<file path="src/rtl/chess_pkg.sv">
// Shared definitions for the chess game: controller states and player encodings.
// The layout matrix imports the same player constants so both blocks agree on colour.
package chess_pkg;

   typedef enum logic [1:0] {
      ST_IDLE   = 2'd0,
      ST_RUN    = 2'd1,
      ST_PAUSED = 2'd2,
      ST_OVER   = 2'd3
   } state_e;

   localparam logic WHITE_PLAYER = 1'b1;
   localparam logic BLACK_PLAYER = 1'b0;

endpackage

</file>
<file path="src/rtl/player_timer.sv">
// One player's countdown clock: load to the initial time, tick down, and add a
// saturating per-move increment (applied after a same-cycle decrement).
module player_timer #(
   parameter int TIME_WIDTH        = 12,
   parameter int INIT_SECONDS      = 300,
   parameter int INCREMENT_SECONDS = 2
) (
   input  logic                  clock,
   input  logic                  resetApp,
   input  logic                  load,
   input  logic                  dec_en,
   input  logic                  inc_en,
   output logic [TIME_WIDTH-1:0] time_o,
   output logic                  will_zero_o
);

   localparam logic [TIME_WIDTH-1:0] INIT_VAL = TIME_WIDTH'(INIT_SECONDS);
   localparam logic [TIME_WIDTH-1:0] MAX_VAL  = '1;
   localparam logic [TIME_WIDTH:0]   INC_EXT  = (TIME_WIDTH + 1)'(INCREMENT_SECONDS);

   logic [TIME_WIDTH-1:0] time_q, time_d;
   logic [TIME_WIDTH-1:0] dec_val;
   logic [TIME_WIDTH-1:0] base_val;
   logic [TIME_WIDTH:0]   sum_ext;

   // NOTE: every always_comb output gets a default first so no path can infer a latch.
   always_comb begin
      dec_val  = (time_q != '0) ? time_q - 1'b1 : time_q;
      base_val = dec_en ? dec_val : time_q;
      sum_ext  = {1'b0, base_val} + INC_EXT;
      time_d   = time_q;
      if (load)
         time_d = INIT_VAL;
      else if (inc_en)
         time_d = sum_ext[TIME_WIDTH] ? MAX_VAL : sum_ext[TIME_WIDTH-1:0];
      else if (dec_en)
         time_d = dec_val;
   end

   // NOTE: sequential state uses non-blocking assignments so all flops update together.
   always_ff @(posedge clock) begin
      if (resetApp)
         time_q <= INIT_VAL;
      else
         time_q <= time_d;
   end

   assign time_o      = time_q;
   assign will_zero_o = (time_q == TIME_WIDTH'(1));

endmodule

</file>
<file path="src/rtl/chess_turn_controller.sv">
// Turn and game-clock scheduler: owns the active player, grants moves to the layout
// matrix, runs both countdown clocks and declares the timeout loser.
module chess_turn_controller
   import chess_pkg::*;
#(
   parameter int TIME_WIDTH        = 12,
   parameter int INIT_SECONDS      = 300,
   parameter int INCREMENT_SECONDS = 2,
   parameter int COUNT_WIDTH       = 8
) (
   input  logic                   clock,
   input  logic                   resetApp,
   input  logic                   Tick,
   input  logic                   Start,
   input  logic                   Pause,
   input  logic                   MoveDone,
   output logic                   Player,
   output logic                   MoveEnable,
   output logic [TIME_WIDTH-1:0]  WhiteTime,
   output logic [TIME_WIDTH-1:0]  BlackTime,
   output logic [COUNT_WIDTH-1:0] MoveCount,
   output logic                   GameOver,
   output logic                   Loser
);

   state_e                 state_q;
   logic                   player_q;
   logic [COUNT_WIDTH-1:0] count_q;
   logic                   move_enable_q;
   logic                   game_over_q;
   logic                   loser_q;

   logic run_active, active_will_zero, timeout, commit, reload;
   logic white_zero, black_zero;
   logic white_dec, black_dec, white_inc, black_inc;

   // Pause outranks Tick and MoveDone; a timeout outranks a same-cycle move.
   always_comb begin
      run_active       = (state_q == ST_RUN) && !Pause;
      active_will_zero = (player_q == WHITE_PLAYER) ? white_zero : black_zero;
      timeout          = run_active && Tick && active_will_zero;
      commit           = run_active && MoveDone && !timeout;
      reload           = (state_q == ST_OVER) && Start;
      white_dec        = run_active && Tick && (player_q == WHITE_PLAYER);
      black_dec        = run_active && Tick && (player_q == BLACK_PLAYER);
      white_inc        = commit && (player_q == WHITE_PLAYER);
      black_inc        = commit && (player_q == BLACK_PLAYER);
   end

   player_timer #(
      .TIME_WIDTH       (TIME_WIDTH),
      .INIT_SECONDS     (INIT_SECONDS),
      .INCREMENT_SECONDS(INCREMENT_SECONDS)
   ) u_white_timer (
      .clock      (clock),
      .resetApp   (resetApp),
      .load       (reload),
      .dec_en     (white_dec),
      .inc_en     (white_inc),
      .time_o     (WhiteTime),
      .will_zero_o(white_zero)
   );

   player_timer #(
      .TIME_WIDTH       (TIME_WIDTH),
      .INIT_SECONDS     (INIT_SECONDS),
      .INCREMENT_SECONDS(INCREMENT_SECONDS)
   ) u_black_timer (
      .clock      (clock),
      .resetApp   (resetApp),
      .load       (reload),
      .dec_en     (black_dec),
      .inc_en     (black_inc),
      .time_o     (BlackTime),
      .will_zero_o(black_zero)
   );

   // Outputs are set alongside each state transition so they are registered with it.
   always_ff @(posedge clock) begin
      if (resetApp) begin
         state_q       <= ST_IDLE;
         player_q      <= WHITE_PLAYER;
         count_q       <= '0;
         move_enable_q <= 1'b0;
         game_over_q   <= 1'b0;
         loser_q       <= 1'b0;
      end else begin
         case (state_q)
            ST_IDLE: begin
               if (Start) begin
                  state_q       <= ST_RUN;
                  move_enable_q <= 1'b1;
               end
            end
            ST_RUN: begin
               if (Pause) begin
                  state_q       <= ST_PAUSED;
                  move_enable_q <= 1'b0;
               end else if (timeout) begin
                  state_q       <= ST_OVER;
                  move_enable_q <= 1'b0;
                  game_over_q   <= 1'b1;
                  loser_q       <= player_q;
               end else if (commit) begin
                  player_q <= ~player_q;
                  count_q  <= count_q + 1'b1;
               end
            end
            ST_PAUSED: begin
               if (!Pause) begin
                  state_q       <= ST_RUN;
                  move_enable_q <= 1'b1;
               end
            end
            ST_OVER: begin
               if (Start) begin
                  state_q     <= ST_IDLE;
                  player_q    <= WHITE_PLAYER;
                  count_q     <= '0;
                  game_over_q <= 1'b0;
                  loser_q     <= 1'b0;
               end
            end
            default: state_q <= ST_IDLE;
         endcase
      end
   end

   assign Player     = player_q;
   assign MoveEnable = move_enable_q;
   assign MoveCount  = count_q;
   assign GameOver   = game_over_q;
   assign Loser      = loser_q;

endmodule

</file>
<file path="config.mk">
export PLATFORM = asap7
export DESIGN_NAME = chess_turn_controller
export DESIGN_NICKNAME = d
export VERILOG_FILES = /design/src/rtl/chess_pkg.sv /design/src/rtl/player_timer.sv /design/src/rtl/chess_turn_controller.sv
export SDC_FILE = /design/constraint.sdc
export NUM_CORES = 1
export LEC_CHECK = 0
export BUFFER_PORTS_ARGS = -buffer_cell BUFx2_ASAP7_75t_R
export CAP_MARGIN = 20
export CORE_MARGIN = 2
export CORE_UTILIZATION = 27
export CORNER = TC
export DETAILED_ROUTE_END_ITERATION = 7
export GPL_TIMING_DRIVEN = 0
export HOLD_SLACK_MARGIN = 12.0
export MAX_ROUTING_LAYER = M5
export PLACE_DENSITY = 0.46
export SYNTH_ARGS = -nofsm -noshare
export SYNTH_HDL_FRONTEND = slang
export SYNTH_SLANG_ARGS = --single-unit
</file>
<file path="constraint.sdc">
# times in ps, capacitances in fF
create_clock -name clock -period 975 [get_ports clock]
set_input_delay 97.5 -clock clock [delete_from_list [all_inputs] [get_ports clock]]
set_output_delay 97.5 -clock clock [all_outputs]
set_load 3 [all_outputs]
</file>
<file path="asap7_excerpts/config.mk">
# From asap7/config.mk (excerpt)
# A value set with ?= is a default, which the design's own settings replace.
export DONT_USE_CELLS          = *x1p*_ASAP7* *xp*_ASAP7*
export DONT_USE_CELLS          += SDF* ICG*
export IO_PLACER_H             ?= M4
export IO_PLACER_V             ?= M5
export MIN_ROUTING_LAYER       ?= M2
export MIN_CLK_ROUTING_LAYER   ?= M4
export MAX_ROUTING_LAYER       ?= M7
</file>
<file path="asap7_excerpts/tech.lef">
# From asap7/lef/asap7_tech_1x_201209.lef (excerpt)
LAYER M2
  TYPE ROUTING ;
  DIRECTION HORIZONTAL ;
  WIDTH 0.018 ;
  PITCH 0.045 0.036 ;
END M2
LAYER M3
  TYPE ROUTING ;
  DIRECTION VERTICAL ;
  PITCH 0.036 ;
  WIDTH 0.018 ;
END M3
LAYER M4
  TYPE ROUTING ;
  DIRECTION HORIZONTAL ;
  PITCH 0.048 ;
  WIDTH 0.024 ;
END M4
LAYER M5
  TYPE ROUTING ;
  DIRECTION VERTICAL ;
  PITCH 0.048 ;
  WIDTH 0.024 ;
END M5
LAYER M6
  TYPE ROUTING ;
  DIRECTION HORIZONTAL ;
  PITCH 0.064 ;
  WIDTH 0.032 ;
END M6
LAYER M7
  TYPE ROUTING ;
  DIRECTION VERTICAL ;
  PITCH 0.064 ;
  WIDTH 0.032 ;
  TYPE ROUTING ;
  DIRECTION VERTICAL ;
END M7
# From asap7/lef/asap7sc7p5t_28_R_1x_220121a.lef (excerpt)
SITE asap7sc7p5t
  CLASS CORE ;
  SIZE 0.054 BY 0.270 ;
END asap7sc7p5t
</file>
<file path="asap7_excerpts/setRC.tcl">
# From asap7/setRC.tcl (excerpt)
# Resistance in kohm and capacitance in fF, per um of wire. Final timing uses extracted values instead.
set_layer_rc -layer M2 -resistance 4.62311E-02 -capacitance 1.84542E-01
set_layer_rc -layer M3 -resistance 3.63251E-02 -capacitance 1.53955E-01
set_layer_rc -layer M4 -resistance 2.03083E-02 -capacitance 1.89434E-01
set_layer_rc -layer M5 -resistance 1.93005E-02 -capacitance 1.71593E-01
set_layer_rc -layer M6 -resistance 1.18619E-02 -capacitance 1.76146E-01
set_layer_rc -layer M7 -resistance 1.25311E-02 -capacitance 1.47030E-01
set_wire_rc -signal -resistance 3.23151E-02 -capacitance 1.73323E-01
set_wire_rc -clock -resistance 5.13971E-02 -capacitance 1.44549E-01
</file>
<file path="asap7_excerpts/cells.lib">
/* Parts of the Liberty data used for synthesis and timing (excerpt, values as in the source).
   Cells: for some kinds of gate, the type with the most instances after synthesis (run 1). Some
   cells of the worst setup path after synthesis (run 1) are included. Delay tables are given for
   some arcs of that path, cut to the rows and columns near its slews and loads. Of an arc's
   conditions, only those that set its delay on the path are kept. Further tables are examples, with
   their first few index points only. All files have the units and conditions of the first.
   Everything else is left out. */
/* asap7/lib/NLDM/asap7sc7p5t_AO_RVT_TT_nldm_211120.lib.gz */
library (asap7sc7p5t_AO_RVT_TT_nldm_211120) {
  delay_model : table_lookup;
  capacitive_load_unit (1,ff);
  leakage_power_unit : "1pW";
  time_unit : "1ps";
  voltage_unit : "1V";
  input_threshold_pct_fall : 50;
  input_threshold_pct_rise : 50;
  nom_temperature : 25;
  nom_voltage : 0.7;
  output_threshold_pct_fall : 50;
  output_threshold_pct_rise : 50;
  slew_lower_threshold_pct_fall : 10;
  slew_lower_threshold_pct_rise : 10;
  slew_upper_threshold_pct_fall : 90;
  slew_upper_threshold_pct_rise : 90;
  operating_conditions (PVT_0P7V_25C) {
    process : 1;
    temperature : 25;
    voltage : 0.7;
  }
  cell (AO21x1_ASAP7_75t_R) {
    area : 0.08748;
    leakage_power () {
      value : 121.333;
    }
    pin (Y) {
      direction : output;
      function : "(A1 * A2) + (B)";
    }
    pin (A1) {
      direction : input;
      capacitance : 0.556025;
      rise_capacitance : 0.556025;
      fall_capacitance : 0.547479;
    }
    pin (A2) {
      direction : input;
      capacitance : 0.57002;
      rise_capacitance : 0.57002;
      fall_capacitance : 0.56961;
    }
    pin (B) {
      direction : input;
      capacitance : 0.570737;
      rise_capacitance : 0.56451;
      fall_capacitance : 0.570737;
    }
  }
}
/* asap7/lib/NLDM/asap7sc7p5t_INVBUF_RVT_TT_nldm_220122.lib.gz */
library (asap7sc7p5t_INVBUF_RVT_TT_nldm_211120) {
  lu_table_template (delay_template_7x7_x1) {
    variable_1 : input_net_transition;
    variable_2 : total_output_net_capacitance;
  }
  cell (INVx1_ASAP7_75t_R) {
    area : 0.04374;
    leakage_power () {
      value : 51.1588;
    }
    pin (Y) {
      direction : output;
      function : "!A";
      timing () {
        related_pin : "A";
        timing_sense : negative_unate;
        timing_type : combinational;
        cell_fall (delay_template_7x7_x1) {
          index_1 ("5, 10");
          index_2 ("1.44, 2.88, 5.76");
          values ( \
            "8.39622, 13.0781, 22.4237", \
            "10.1596, 14.8368, 24.1492" \
          );
        }
      }
    }
    pin (A) {
      direction : input;
      capacitance : 0.619928;
      rise_capacitance : 0.619928;
      fall_capacitance : 0.619647;
    }
  }
}
/* asap7/lib/NLDM/asap7sc7p5t_OA_RVT_TT_nldm_211120.lib.gz */
library (asap7sc7p5t_OA_RVT_TT_nldm_211120) {
  lu_table_template (delay_template_7x7_x1) {
    variable_1 : input_net_transition;
    variable_2 : total_output_net_capacitance;
  }
  cell (OA31x2_ASAP7_75t_R) {
    area : 0.2187;
    pin (Y) {
      direction : output;
      function : "(A1 * B1) + (A2 * B1) + (A3 * B1)";
      timing () {
        related_pin : "A1";
        timing_sense : positive_unate;
        timing_type : combinational;
        cell_rise (delay_template_7x7_x1) {
          index_1 ("10, 20, 40");
          index_2 ("1.44, 2.88");
          values ( \
            "29.1432, 33.15", \
            "32.2112, 36.2225", \
            "38.744, 42.7384" \
          );
        }
      }
    }
    pin (A1) {
      direction : input;
      capacitance : 0.881756;
      rise_capacitance : 0.865563;
      fall_capacitance : 0.881756;
    }
    pin (A2) {
      direction : input;
      capacitance : 0.886317;
      rise_capacitance : 0.871746;
      fall_capacitance : 0.886317;
    }
    pin (A3) {
      direction : input;
      capacitance : 1.06364;
      rise_capacitance : 1.06364;
      fall_capacitance : 1.06217;
    }
    pin (B1) {
      direction : input;
      capacitance : 0.5018;
      rise_capacitance : 0.5018;
      fall_capacitance : 0.494049;
    }
  }
}
/* asap7/lib/NLDM/asap7sc7p5t_SEQ_RVT_TT_nldm_220123.lib */
library (asap7sc7p5t_SEQ_RVT_TT_nldm_220123) {
  power_lut_template (passive_power_template_7x1) {
    variable_1 : input_transition_time;
  }
  cell (DFFHQNx1_ASAP7_75t_R) {
    area : 0.2916;
    leakage_power () {
      value : 229.737;
    }
    pin (QN) {
      direction : output;
      function : "IQN";
    }
    pin (CLK) {
      direction : input;
      capacitance : 0.474736;
      rise_capacitance : 0.474467;
      fall_capacitance : 0.474736;
      internal_power () {
        when : "(!D * !QN)";
        fall_power (passive_power_template_7x1) {
          index_1 ("5, 10");
          values ( \
            "0.573837, 0.570405" \
          );
        }
      }
    }
    pin (D) {
      direction : input;
      capacitance : 0.558822;
      rise_capacitance : 0.558822;
      fall_capacitance : 0.555706;
    }
    ff (IQN,IQNN) {
      clocked_on : "CLK";
      next_state : "!D";
    }
  }
}
/* asap7/lib/NLDM/asap7sc7p5t_SIMPLE_RVT_TT_nldm_211120.lib.gz */
library (asap7sc7p5t_SIMPLE_RVT_TT_nldm_211120) {
  lu_table_template (delay_template_7x7_x1) {
    variable_1 : input_net_transition;
    variable_2 : total_output_net_capacitance;
  }
  cell (NAND2x1_ASAP7_75t_R) {
    area : 0.08748;
    leakage_power () {
      value : 91.2355;
    }
    pin (Y) {
      direction : output;
      function : "(!A) + (!B)";
    }
    pin (A) {
      direction : input;
      capacitance : 0.990183;
      rise_capacitance : 0.990183;
      fall_capacitance : 0.953971;
    }
    pin (B) {
      direction : input;
      capacitance : 0.990331;
      rise_capacitance : 0.988843;
      fall_capacitance : 0.990331;
    }
  }
  cell (NOR3x2_ASAP7_75t_R) {
    area : 0.2916;
    pin (Y) {
      direction : output;
      function : "(!A * !B * !C)";
      timing () {
        related_pin : "B";
        timing_sense : negative_unate;
        timing_type : combinational;
        cell_rise (delay_template_7x7_x1) {
          index_1 ("10, 20, 40, 80");
          index_2 ("2.88, 5.76");
          values ( \
            "15.9898, 21.7758", \
            "18.6342, 24.459", \
            "22.4083, 29.201", \
            "27.5177, 35.9328" \
          );
        }
      }
    }
    pin (A) {
      direction : input;
      capacitance : 2.66285;
      rise_capacitance : 2.66285;
      fall_capacitance : 2.65501;
    }
    pin (B) {
      direction : input;
      capacitance : 2.60414;
      rise_capacitance : 2.50222;
      fall_capacitance : 2.60414;
    }
    pin (C) {
      direction : input;
      capacitance : 2.40228;
      rise_capacitance : 2.28919;
      fall_capacitance : 2.40228;
    }
  }
  cell (OR3x1_ASAP7_75t_R) {
    area : 0.08748;
    leakage_power () {
      value : 98.7865;
    }
    pin (Y) {
      direction : output;
      function : "(A) + (B) + (C)";
    }
    pin (A) {
      direction : input;
      capacitance : 0.591509;
      rise_capacitance : 0.591509;
      fall_capacitance : 0.589412;
    }
    pin (B) {
      direction : input;
      capacitance : 0.553062;
      rise_capacitance : 0.541743;
      fall_capacitance : 0.553062;
    }
    pin (C) {
      direction : input;
      capacitance : 0.553348;
      rise_capacitance : 0.540973;
      fall_capacitance : 0.553348;
    }
  }
  cell (OR5x1_ASAP7_75t_R) {
    area : 0.11664;
    pin (Y) {
      direction : output;
      function : "(A) + (B) + (C) + (D) + (E)";
      timing () {
        related_pin : "C";
        timing_sense : positive_unate;
        timing_type : combinational;
        cell_fall (delay_template_7x7_x1) {
          index_1 ("10, 20, 40");
          index_2 ("1.44, 2.88, 5.76");
          values ( \
            "48.6544, 55.9246, 67.7961", \
            "50.6988, 57.9767, 69.8347", \
            "54.5835, 61.8386, 73.7033" \
          );
        }
      }
      timing () {
        related_pin : "E";
        timing_sense : positive_unate;
        timing_type : combinational;
        cell_fall (delay_template_7x7_x1) {
          index_1 ("10, 20, 40");
          index_2 ("0.72, 1.44, 2.88, 5.76");
          values ( \
            "46.5301, 51.051, 58.3369, 70.1981", \
            "48.4148, 52.9409, 60.2208, 72.0801", \
            "51.6454, 56.1852, 63.4548, 75.3126" \
          );
        }
      }
    }
    pin (A) {
      direction : input;
      capacitance : 0.516661;
      rise_capacitance : 0.516661;
      fall_capacitance : 0.515297;
    }
    pin (B) {
      direction : input;
      capacitance : 0.469667;
      rise_capacitance : 0.458156;
      fall_capacitance : 0.469667;
    }
    pin (C) {
      direction : input;
      capacitance : 0.468006;
      rise_capacitance : 0.456165;
      fall_capacitance : 0.468006;
    }
    pin (D) {
      direction : input;
      capacitance : 0.468636;
      rise_capacitance : 0.457041;
      fall_capacitance : 0.468636;
    }
    pin (E) {
      direction : input;
      capacitance : 0.505944;
      rise_capacitance : 0.493509;
      fall_capacitance : 0.505944;
    }
  }
  cell (XNOR2x1_ASAP7_75t_R) {
    area : 0.17496;
    pin (Y) {
      direction : output;
      function : "(A * B) + (!A * !B)";
      timing () {
        related_pin : "B";
        timing_sense : positive_unate;
        timing_type : combinational;
        when : "A";
        cell_fall (delay_template_7x7_x1) {
          index_1 ("10, 20, 40");
          index_2 ("2.88, 5.76, 11.52");
          values ( \
            "26.0556, 34.4887, 50.9703", \
            "29.5674, 38.0097, 54.4997", \
            "35.5032, 43.9435, 60.4816" \
          );
        }
      }
    }
    pin (A) {
      direction : input;
      capacitance : 1.51956;
      rise_capacitance : 1.48636;
      fall_capacitance : 1.51956;
    }
    pin (B) {
      direction : input;
      capacitance : 1.51635;
      rise_capacitance : 1.50544;
      fall_capacitance : 1.51635;
    }
  }
}
</file>
* Word level (Yosys, flattened, before mapping)
Index checks and enable logic that the tools add are counted.
** Operators by class
- $add $sub $neg :: 5
- Multipliers :: 0
- Divide/modulo/power cells :: 0
- $lt $le $gt $ge :: 0
- Eq/ne operators :: 13
- Shifts and indexed selects :: 0
- Muxes and demuxes :: 36
- Bitwise operators :: 1
- Reductions and logical operators :: 22
** Operator list (number)
- $mux 12 :: 8
- $mux 8 :: 4
- $add 12x2->13 const B :: 2
- $eq 12x1->1 const B :: 2
- $reduce_bool 12->1 :: 2
- $sub 12x1->12 const B :: 2
- $pmux 8 s2 :: 1
- $ne 2x2->1 const B :: 7
- $mux 1 :: 13
- $reduce_and 4->1 :: 3
- $logic_and 1x1->1 :: 10
- $mux 2 :: 5
- $add 8x1->8 const B :: 1
- $pmux 2 s4 :: 1
- $pmux 1 s2 :: 3
- $reduce_and 5->1 :: 1
- $eq 2x2->1 const B :: 2
- $ne 3x3->1 const B :: 1
- $pmux 1 s3 :: 1
- $reduce_bool 3->1 :: 1
- $eq 2x1->1 const B :: 1
- $logic_not 1->1 :: 2
- $logic_not 2->1 :: 1
- $reduce_bool 2->1 :: 1
- other kinds (2) :: 2
** Storage, ports and cells
- Register bits :: 38
- Bits in latches :: 0
- RAM bits :: 0
- Bits in read-only memories :: 0
- Input bits :: 6
- Output and inout bits :: 36
- Word-level logic and storage cells :: 85
- Memories kept :: 0

* Logic depth before layout (Yosys ltp)
Gate-level depths: netlist (run 1).
- Depth in word-level cells :: 10
- Gate-level depth with buffers :: 9

* Hierarchy
A second synthesis (run 1) with hierarchy kept.
** Unflattened totals
- Cells, all modules :: 360
- Area, all modules :: 45.052 um2
** By module, submodules not included
- player_timer at u_white_timer :: times used 1, cells each 135, area each 17.175 um2, seq. area each 3.499 um2
- player_timer at u_black_timer :: times used 1, cells each 130, area each 16.125 um2, seq. area each 3.499 um2
- chess_turn_controller :: times used 1, cells each 95, area each 11.751 um2, seq. area each 4.082 um2

* Worst setup path after synthesis (run 1)
Ideal clock, no wire load.
- Path type :: input to register
- From :: input Tick
- To :: register u_black_timer.time_q[6] (netlist: u_black_timer.time_o[6])
- Arrival :: 376.8 ps
- Data required time :: 955.0 ps
- Setup slack :: 578.2 ps
- Stages :: 7
- Buffers on the path :: 0
- Cells stage by stage :: INVx1 > OR5x1 > OR5x1 > XNOR2x1 > OR5x2 > NOR3x2 > OA31x2
** On the way
- Word-level cells in the longest chain between the ends :: 6
- Elaborated cells between the ends (all ways) :: 10
** RTL lines
- start, declared :: RTL line chess_turn_controller.sv:13 : input logic Tick,
- $logic_and 1x1->1 * :: RTL line chess_turn_controller.sv:41, chess_turn_controller.sv:45
- $logic_and 1x1->1 (on tied branches) :: RTL line chess_turn_controller.sv:45, chess_turn_controller.sv:41
- $mux 12 / $logic_not 1->1 (equally long branches)
- $add 12x2->13 / $logic_and 1x1->1 (equally long branches) :: RTL line player_timer.sv:30, chess_turn_controller.sv:42
- $mux 12 / $logic_and 1x1->1 (equally long branches) :: RTL line player_timer.sv:35, chess_turn_controller.sv:47
- $mux 12 * :: RTL line player_timer.sv:34 : else if (inc_en)
- end signal, assigned :: RTL line player_timer.sv:45 : time_q <= time_d;
- end, declared :: RTL line player_timer.sv:21 : logic [TIME_WIDTH-1:0] time_q, time_d;
Mark *: on every way between the ends. The rest lies on a longest branch, timed or not.
A chain may end at the register's enable or synchronous reset.

* Worst setup path in the final report (run 1)
- From :: register state_q[1]
- To :: register u_black_timer.time_q[6] (netlist: u_black_timer.time_o[6])
** On the way
- Word-level cells in the longest chain between the ends :: 8
- Elaborated cells between the ends (all ways) :: 16
** RTL lines
- start, declared :: RTL line chess_turn_controller.sv:26 : state_e state_q;
- start signal, assigned :: RTL line chess_turn_controller.sv:81 : state_q <= ST_IDLE;
- start signal, assigned :: RTL line chess_turn_controller.sv:91 : state_q <= ST_RUN;
- start signal, assigned :: RTL line chess_turn_controller.sv:97 : state_q <= ST_PAUSED;
- $eq 2x1->1 :: RTL line chess_turn_controller.sv:39 : run_active = (state_q == ST_RUN) && !Pause;
- $logic_and 1x1->1 :: RTL line chess_turn_controller.sv:39
- $logic_and 1x1->1 :: RTL line chess_turn_controller.sv:41, chess_turn_controller.sv:45
- $logic_and 1x1->1 (on tied branches) :: RTL line chess_turn_controller.sv:45, chess_turn_controller.sv:41
- $mux 12 / $logic_not 1->1 (equally long branches)
- $add 12x2->13 / $logic_and 1x1->1 (equally long branches) :: RTL line player_timer.sv:30, chess_turn_controller.sv:42
- $mux 12 / $logic_and 1x1->1 (equally long branches) :: RTL line player_timer.sv:35, chess_turn_controller.sv:47
- $mux 12 :: RTL line player_timer.sv:34
Several ways; a longest one is shown, not always the timed one.

* Cells and area after synthesis (run 1), for the excerpt's cell types
** Cells by type
- INVx1 :: number 45, area of all instances 1.968 um2
- DFFHQNx1 :: number 38, area of all instances 11.081 um2
- NAND2x1 :: number 28, area of all instances 2.449 um2
- AO21x1 :: number 25, area of all instances 2.187 um2
- OR3x1 :: number 23, area of all instances 2.012 um2
- OR5x1 :: number 12, area of all instances 1.400 um2
- OA31x2 :: number 4, area of all instances 0.875 um2
- NOR3x2 :: number 1, area of all instances 0.292 um2
- XNOR2x1 :: number 1, area of all instances 0.175 um2
- types not in the excerpt (34) :: number 175, area of all instances 19.916 um2
- all cells :: number 352, area of all instances 42.355 um2

* Slew, load and delay along the worst setup path after synthesis (run 1)
Ideal clock, no wire load.
** Launch
- Path type :: input to register
- Input arrival :: 97.5 ps
** Arcs
- INVx1 :: timing arc A -> Y, edge in and out rise -> fall, slew at the input 0.0 ps, fanout 4, output load 2.05 fF, arc delay 8.6 ps, arrival at the output 106.1 ps
- OR5x1 :: timing arc E -> Y, edge in and out fall -> fall, slew at the input 14.9 ps, fanout 4, output load 2.18 fF, arc delay 55.7 ps, arrival at the output 161.8 ps
- OR5x1 :: timing arc C -> Y, edge in and out fall -> fall, slew at the input 26.7 ps, fanout 2, output load 2.08 fF, arc delay 55.2 ps, arrival at the output 217.1 ps
- XNOR2x1 :: timing arc B -> Y, edge in and out fall -> fall, slew at the input 26.0 ps, fanout 4, output load 3.04 fF, arc delay 31.8 ps, arrival at the output 248.9 ps
- OR5x2 :: timing arc D -> Y, edge in and out fall -> fall, slew at the input 26.7 ps, fanout 4, output load 4.65 fF, arc delay 69.5 ps, arrival at the output 318.4 ps
- NOR3x2 :: timing arc B -> Y, edge in and out fall -> rise, slew at the input 32.1 ps, fanout 8, output load 4.71 fF, arc delay 25.0 ps, arrival at the output 343.4 ps
- OA31x2 :: timing arc A1 -> Y, edge in and out rise -> rise, slew at the input 31.2 ps, fanout 1, output load 0.56 fF, arc delay 33.4 ps, arrival at the output 376.8 ps
** End of the path
- Arrival :: 376.8 ps
- Data required time :: 955.0 ps
- Setup slack :: 578.2 ps

==> results of run 1 <==
synth_stat cells (2+ instances only):
cell       n
BUFx2      7
AND2x2    16
AND4x1    13
OR2x2      9
OR5x1     12
OR5x2      2
OA21x2    22
OR3x2      2
AOI21x1    8
OR3x1     23
DFFHQNx1  38
NAND2x1   28
AOI211x1   5
AO21x1    25
XNOR2x2   15
AND5x1     7
OR4x1      6
AND3x1    21
NOR2x1     8
OAI21x1    6
NOR3x1     2
INVx1     45
AO211x2    3
OA211x2    7
OA31x2     4
layout make-up:
type / instances / area (um^2) / share of cell area
multi-input cells: 256 / 27.9 / 0.574
flip-flops and latches: 38 / 11.1 / 0.227
repair buffers: 41 / 2.99 / 0.0613
well taps: 90 / 2.62 / 0.0539
inverters: 47 / 2.20 / 0.0452
plain buffers: 11 / 1.12 / 0.0230
clock buffers: 5 / 0.510 / 0.0105
clock inverters: 3 / 0.248 / 0.00509
flip-flops by register name (all words and copies together), names as in the netlist:
name and count:
GameOver 1, Loser 1, MoveCount 8, MoveEnable 1
Player 1, state_q 2, u_black_timer.time_o 12, u_white_timer.time_o 12
logic make-up (layout without fill, tap and decap cells):
group | after synthesis | after routing | synth area share
AOI/OAI and AO/OA | 85 | 85 | 0.239
DFF | 38 | 38 | 0.262
xor gates and xnor gates | 17 | 17 | 0.0647
and+or+nand+nor | 154 | 154 | 0.356
buffers and inverters | 58 | 107 | 0.0785
metrics by stage:
stage | power, mW | worst slack [ps]
floorplan | 0.0591 | 578
global placement | 0.0619 | 526
detailed placement | 0.0619 | 526
CTS | 0.0906 | 571
global route | 0.0924 | 558
finish | 0.0896 | 572
worst max-delay path, stage by stage, from the launching register on:
cell and delay (ps):
DFFHQNx1 64, BUFx12f 25, INVx8 9, OR5x1 58
OR5x1 59, XNOR2x1 34, OR5x2 72, NOR3x2 30
OA31x2 37
final timing paths:
kind,start,cells past startpoint,to,slack [ps]
hold reg to reg,GameOver,1,GameOver,53
setup / recovery,state_q[1],8,u_black_timer.time_o[6],572
hold / removal,GameOver,1,GameOver,53
setup reg to reg,state_q[1],8,u_black_timer.time_o[6],572
power by group:
part / total [mW] / switching [mW] / internal [mW]
Combinational: 0.0122 / 0.00719 / 0.00493
Sequential: 0.0477 / 0.000825 / 0.0469
Clock: 0.0298 / 0.0190 / 0.0108
Total: 0.0896 / 0.0270 / 0.0626
per-layer routing:
layer  vias up  global-route usage
M1        1362                   -
M2        1887               0.109
M3         119              0.0875
M4          28              0.0164
M5           0              0.0167
M6           0                   -
M7           -                   -
==> reports/qor.json, run 1 <==
{
  "vias": {"value": 3396},
  "worst_hold_slack": {"value": 53.0, "unit": "ps"},
  "crit_required": {"value": 1022, "unit": "ps"},
  "detail_route.first_pass.iterations": {"value": 4},
  "synth-main-ff-cell": {"value": "DFFHQNx1"},
  "dp_hpwl": {"value": 813, "unit": "um"},
  "layout-drive-gt1-share": {"value": 0.374},
  "clock-sinks": {"value": 38},
  "layout_commonest_cell": {"value": "BUFx2"},
  "coreArea": {"value": 151, "unit": "um^2"},
  "post_cts.repair.setup_buffers": {"value": 0},
  "h-tree-depth": {"value": 2},
  "postSynthNetCount": {"value": 358},
  "timing.critical_path.to_type": {"value": "register"},
  "vias_per_cell": {"value": 6.92},
  "final-setup-viol-count": {"value": 0},
  "cap_viol_max_count": {"value": 0},
  "fill_cells": {"value": 783},
  "wl_m4": {"value": 77, "unit": "um"},
  "synth_cell_type_count": {"value": 43},
  "ir_worst_vdd": {"value": 515, "unit": "uV"},
  "status": {"value": "completed"},
  "postCtsHoldBufs": {"value": 0},
  "cell_count_after_synthesis": {"value": 352},
  "synthTopCellsByArea": {"value": "DFFHQNx1, NAND2x1, XNOR2x2"},
  "first_iter_violations": {"value": 55},
  "fin_setup_tns": {"value": 0, "unit": "ps"},
  "layout_area_overhead": {"value": 15.0, "unit": "%"},
  "clk_pin_slew_worst_paths": {"value": 27, "unit": "ps"},
  "ys_warn_count": {"value": 1},
  "rsz0062_at_grt": {"value": "no"},
  "row_count": {"value": 45},
  "synth_seq_cells": {"value": 38},
  "die_height": {"value": 16.5, "unit": "um"},
  "fp.dieW": {"value": 16.5, "unit": "um"},
  "final_net_count": {"value": 406},
  "port_buffers": {"value": 41},
  "final_hold_viol_count": {"value": 0},
  "final-instance-count-excl-fill": {"value": 491},
  "cts_tree": {"value": "done"},
  "crit_path_start_kind": {"value": "register"},
  "grt_pass1_wl": {"value": 1620, "unit": "um"},
  "ant_nets": {"value": 0},
  "grt_start_max_net_pins": {"value": 14},
  "synth_area_leader_cell": {"value": "DFFHQNx1"},
  "worst_hold_path_type": {"value": "reg2reg"},
  "synthesis.area_per_instance": {"value": 0.120, "unit": "um^2"},
  "top_signal_layer_used": {"value": "M5"},
  "timing.critical_path.arrival": {"value": 450, "unit": "ps"},
  "initial_core_utilization": {"value": 0.281},
  "finalInstanceArea": {"value": 48.7, "unit": "um^2"},
  "groute.usage.overall": {"value": 0.0613},
  "max-clock-path-buffers": {"value": 2},
  "static-leakage-power": {"value": 48.7, "unit": "nW"},
  "wl_m3": {"value": 482, "unit": "um"},
  "place_inst": {"value": 483},
  "crit_path_max_fanout": {"value": 10},
  "most_used_cells_in_the_layout_excluding_fill_and_tap_cells": {"value": "BUFx2, INVx1, DFFHQNx1"},
  "synth.yosys.seq_area_share": {"value": 0.262},
  "timing.slew.headroom": {"value": 0.661},
  "total_clock_buffers_created_by_cts": {"value": 5},
  "layout_worst_path_cycle_share": {"value": 0.414},
  "post-route-util": {"value": 0.323},
  "clock_root_buffer": {"value": "BUFx4"},
  "m2_length": {"value": 468, "unit": "um"},
  "criticalPathCategory": {"value": "reg2reg"},
  "yosysTopAreaCellShare": {"value": 0.262},
  "worstMarginPinSlew": {"value": 108, "unit": "ps"},
  "fin_crit": {"value": 403, "unit": "ps"},
  "routabilityCongestion": {"value": 0.639},
  "syn-cell-area": {"value": 42.4, "unit": "um^2"},
  "first_global_vias": {"value": 3110},
  "placedInstanceArea": {"value": 48.0, "unit": "um^2"},
  "report.final.slew_viol_count": {"value": 0},
  "post_cts_resize_count": {"value": 0},
  "clk-insertion-delay-late": {"value": 60, "unit": "ps"},
  "io_pins": {"value": 42},
  "routedWlPerCell": {"value": 2.18, "unit": "um"},
  "remaining_drc_errors": {"value": 0},
  "postSynth.asyncResetShare": {"value": 0},
  "route.final.wire_length": {"value": 1070, "unit": "um"},
  "ant_cells": {"value": 0},
  "floorplan.die_area": {"value": 273, "unit": "um^2"},
  "clock_skew": {"value": 4.31, "unit": "ps"},
  "grt_overflow_total": {"value": 0},
  "fmax": {"value": 2480, "unit": "MHz"},
  "power.density": {"value": 1840, "unit": "nW/um^2"}
}
(Power assumes the default switching activity.)
==> run 2: changes to the inputs <==
==> constraint.sdc (replaced) <==
# times in ps, capacitances in fF
create_clock -name clock -period 410 [get_ports clock]
set_input_delay 41 -clock clock [delete_from_list [all_inputs] [get_ports clock]]
set_output_delay 41 -clock clock [all_outputs]
set_load 3 [all_outputs]
==> reports/qor.json, run 2 (synthesis gave the netlist of run 1 again) <==
{
  "status": {"value": "completed"},
  "placedInstanceArea": {"value": 48.0, "unit": "um^2"},
  "fin_setup_tns": {"value": 0, "unit": "ps"},
  "row_count": {"value": 45},
  "detail_route.first_pass.iterations": {"value": 4},
  "final-setup-viol-count": {"value": 0},
  "finalInstanceArea": {"value": 49.2, "unit": "um^2"},
  "remaining_drc_errors": {"value": 0},
  "ff_latch_area": {"value": 11.1, "unit": "um^2"},
  "dp_hpwl": {"value": 813, "unit": "um"},
  "place_inst": {"value": 483},
  "rsz0062_at_grt": {"value": "no"},
  "layout_area_overhead": {"value": 16.1, "unit": "%"},
  "groute.usage.overall": {"value": 0.0613},
  "ant_nets": {"value": 0},
  "io_pins": {"value": 42},
  "timing.slew.headroom": {"value": 0.658},
  "power.density": {"value": 4330, "unit": "nW/um^2"},
  "final_hold_viol_count": {"value": 0},
  "routabilityCongestion": {"value": 0.639},
  "cap_viol_max_count": {"value": 0},
  "grt_pass1_wl": {"value": 1620, "unit": "um"},
  "cts_tree": {"value": "done"},
  "most_used_cells_in_the_layout_excluding_fill_and_tap_cells": {"value": "BUFx2, INVx1, DFFHQNx1"},
  "clock_skew": {"value": 4.38, "unit": "ps"},
  "total_clock_buffers_created_by_cts": {"value": 5},
  "worst_hold_path_type": {"value": "in2reg"},
  "crit_path_max_fanout": {"value": 10},
  "ant_cells": {"value": 0},
  "critical_path.cell_chain": {"value": "BUFx12f -> INVx8 -> OR5x1 -> OR5x1 -> XNOR2x1 -> OR5x2 -> NOR3x2 -> OA31x2"},
  "clock-sinks": {"value": 38},
  "crit_required": {"value": 457, "unit": "ps"},
  "floorplan.die_area": {"value": 273, "unit": "um^2"},
  "timing.critical_path.to_type": {"value": "register"},
  "post-route-util": {"value": 0.326},
  "fmax": {"value": 2530, "unit": "MHz"},
  "final-instance-count-excl-fill": {"value": 496},
  "static-leakage-power": {"value": 49.6, "unit": "nW"},
  "first_iter_violations": {"value": 76},
  "fill_cells": {"value": 787},
  "h-tree-depth": {"value": 2},
  "crit_path_top_delay_cell": {"value": "OR5x2"},
  "worst_path_most_repeated_cell": {"value": "OR5x1"},
  "grt_overflow_total": {"value": 0},
  "ir_worst_vdd": {"value": 1210, "unit": "uV"},
  "grt_start_max_net_pins": {"value": 14},
  "routedWlPerCell": {"value": 2.15, "unit": "um"},
  "layout-drive-gt1-share": {"value": 0.384},
  "timing.critical_path.slowest_cell_delay": {"value": 68, "unit": "ps"},
  "criticalPathCategory": {"value": "reg2reg"},
  "clock_root_buffer": {"value": "BUFx4"},
  "worstMarginPinSlew": {"value": 109, "unit": "ps"},
  "fin_crit": {"value": 395, "unit": "ps"},
  "clk-insertion-delay-late": {"value": 60, "unit": "ps"},
  "timing.critical_path.arrival": {"value": 442, "unit": "ps"},
  "max-clock-path-buffers": {"value": 2},
  "layout_worst_path_cycle_share": {"value": 0.964},
  "die_height": {"value": 16.5, "unit": "um"},
  "critical-path-top-delay-family": {"value": "simple AND/OR/NAND/NOR gates"},
  "multi_input_comb_area": {"value": 28.0, "unit": "um^2"},
  "crit_path_start_kind": {"value": "register"},
  "first_global_vias": {"value": 3118},
  "coreArea": {"value": 151, "unit": "um^2"},
  "clk_pin_slew_worst_paths": {"value": 26, "unit": "ps"},
  "layout_commonest_cell": {"value": "BUFx2"},
  "port_buffers": {"value": 41},
  "worst-path-buf-inv": {"value": 2},
  "worst_hold_slack": {"value": 19.3, "unit": "ps"},
  "vias_per_cell": {"value": 6.84},
  "vias": {"value": 3395},
  "final_net_count": {"value": 411},
  "initial_core_utilization": {"value": 0.281},
  "fp.dieW": {"value": 16.5, "unit": "um"},
  "report.final.slew_viol_count": {"value": 0},
  "route.final.wire_length": {"value": 1070, "unit": "um"}
}
## run 2: where the power goes
part	switching, mW	leakage, nW	internal (mW)	total, mW
Sequential	0.00195	8.28	0.111	0.113
Combinational	0.0171	40.5	0.0119	0.0291
Clock	0.0447	0.878	0.0257	0.0705
## run 2: metrics by stage
stage                     total power, mW  worst slack (ps)
after floorplan                     0.141              35.1
after global placement              0.147              7.06
after detailed placement            0.147              7.66
after CTS                           0.216              6.27
after global routing                0.220             0.330
final                               0.213              14.9
## run 2: area by class of cell
type | count | area share
multi-input cells | 256 | 0.569
flip-flops and latches | 38 | 0.225
repair buffers | 46 | 0.0694
well taps | 90 | 0.0534
inverters | 47 | 0.0448
plain buffers | 11 | 0.0228
clock buffers | 5 | 0.0104
clock inverters | 3 | 0.00504
## run 2: worst register-to-register path, stage delays in order (launching register included)
cell and delay, ps:
DFFHQNx1 63, BUFx12f 26, INVx8 10, OR5x1 59
OR5x1 57, XNOR2x1 34, OR5x2 69, NOR3x2 29
OA31x2 38
## run 2: what timing repair did
action,4_1_cts,5_1_grt
gates resized for setup,0,1
setup buffers,0,4
hold endpoints to repair,2,0
hold buffers,1,0
endpoints found under the setup margin,0,5
## run 2: worst paths after layout
kind / startpoint / cells after the start / slack, ps / end
worst max-delay path: state_q[1] / 8 / 15 / u_black_timer.time_o[6]
worst min-delay path: resetApp / 4 / 19 / state_q[0]
worst max register to register: state_q[1] / 8 / 15 / u_black_timer.time_o[6]
worst min register to register: GameOver / 1 / 53 / GameOver
## run 2: routing by layer
metal | wire length, um | track usage | vias up
M3 | 483 | 0.0875 | 131
M1 | - | - | 1372
M5 | 40 | 0.0167 | 0
M6 | 0 | - | 0
M2 | 463 | 0.109 | 1864
M7 | 0 | - | -
M4 | 79 | 0.0164 | 28
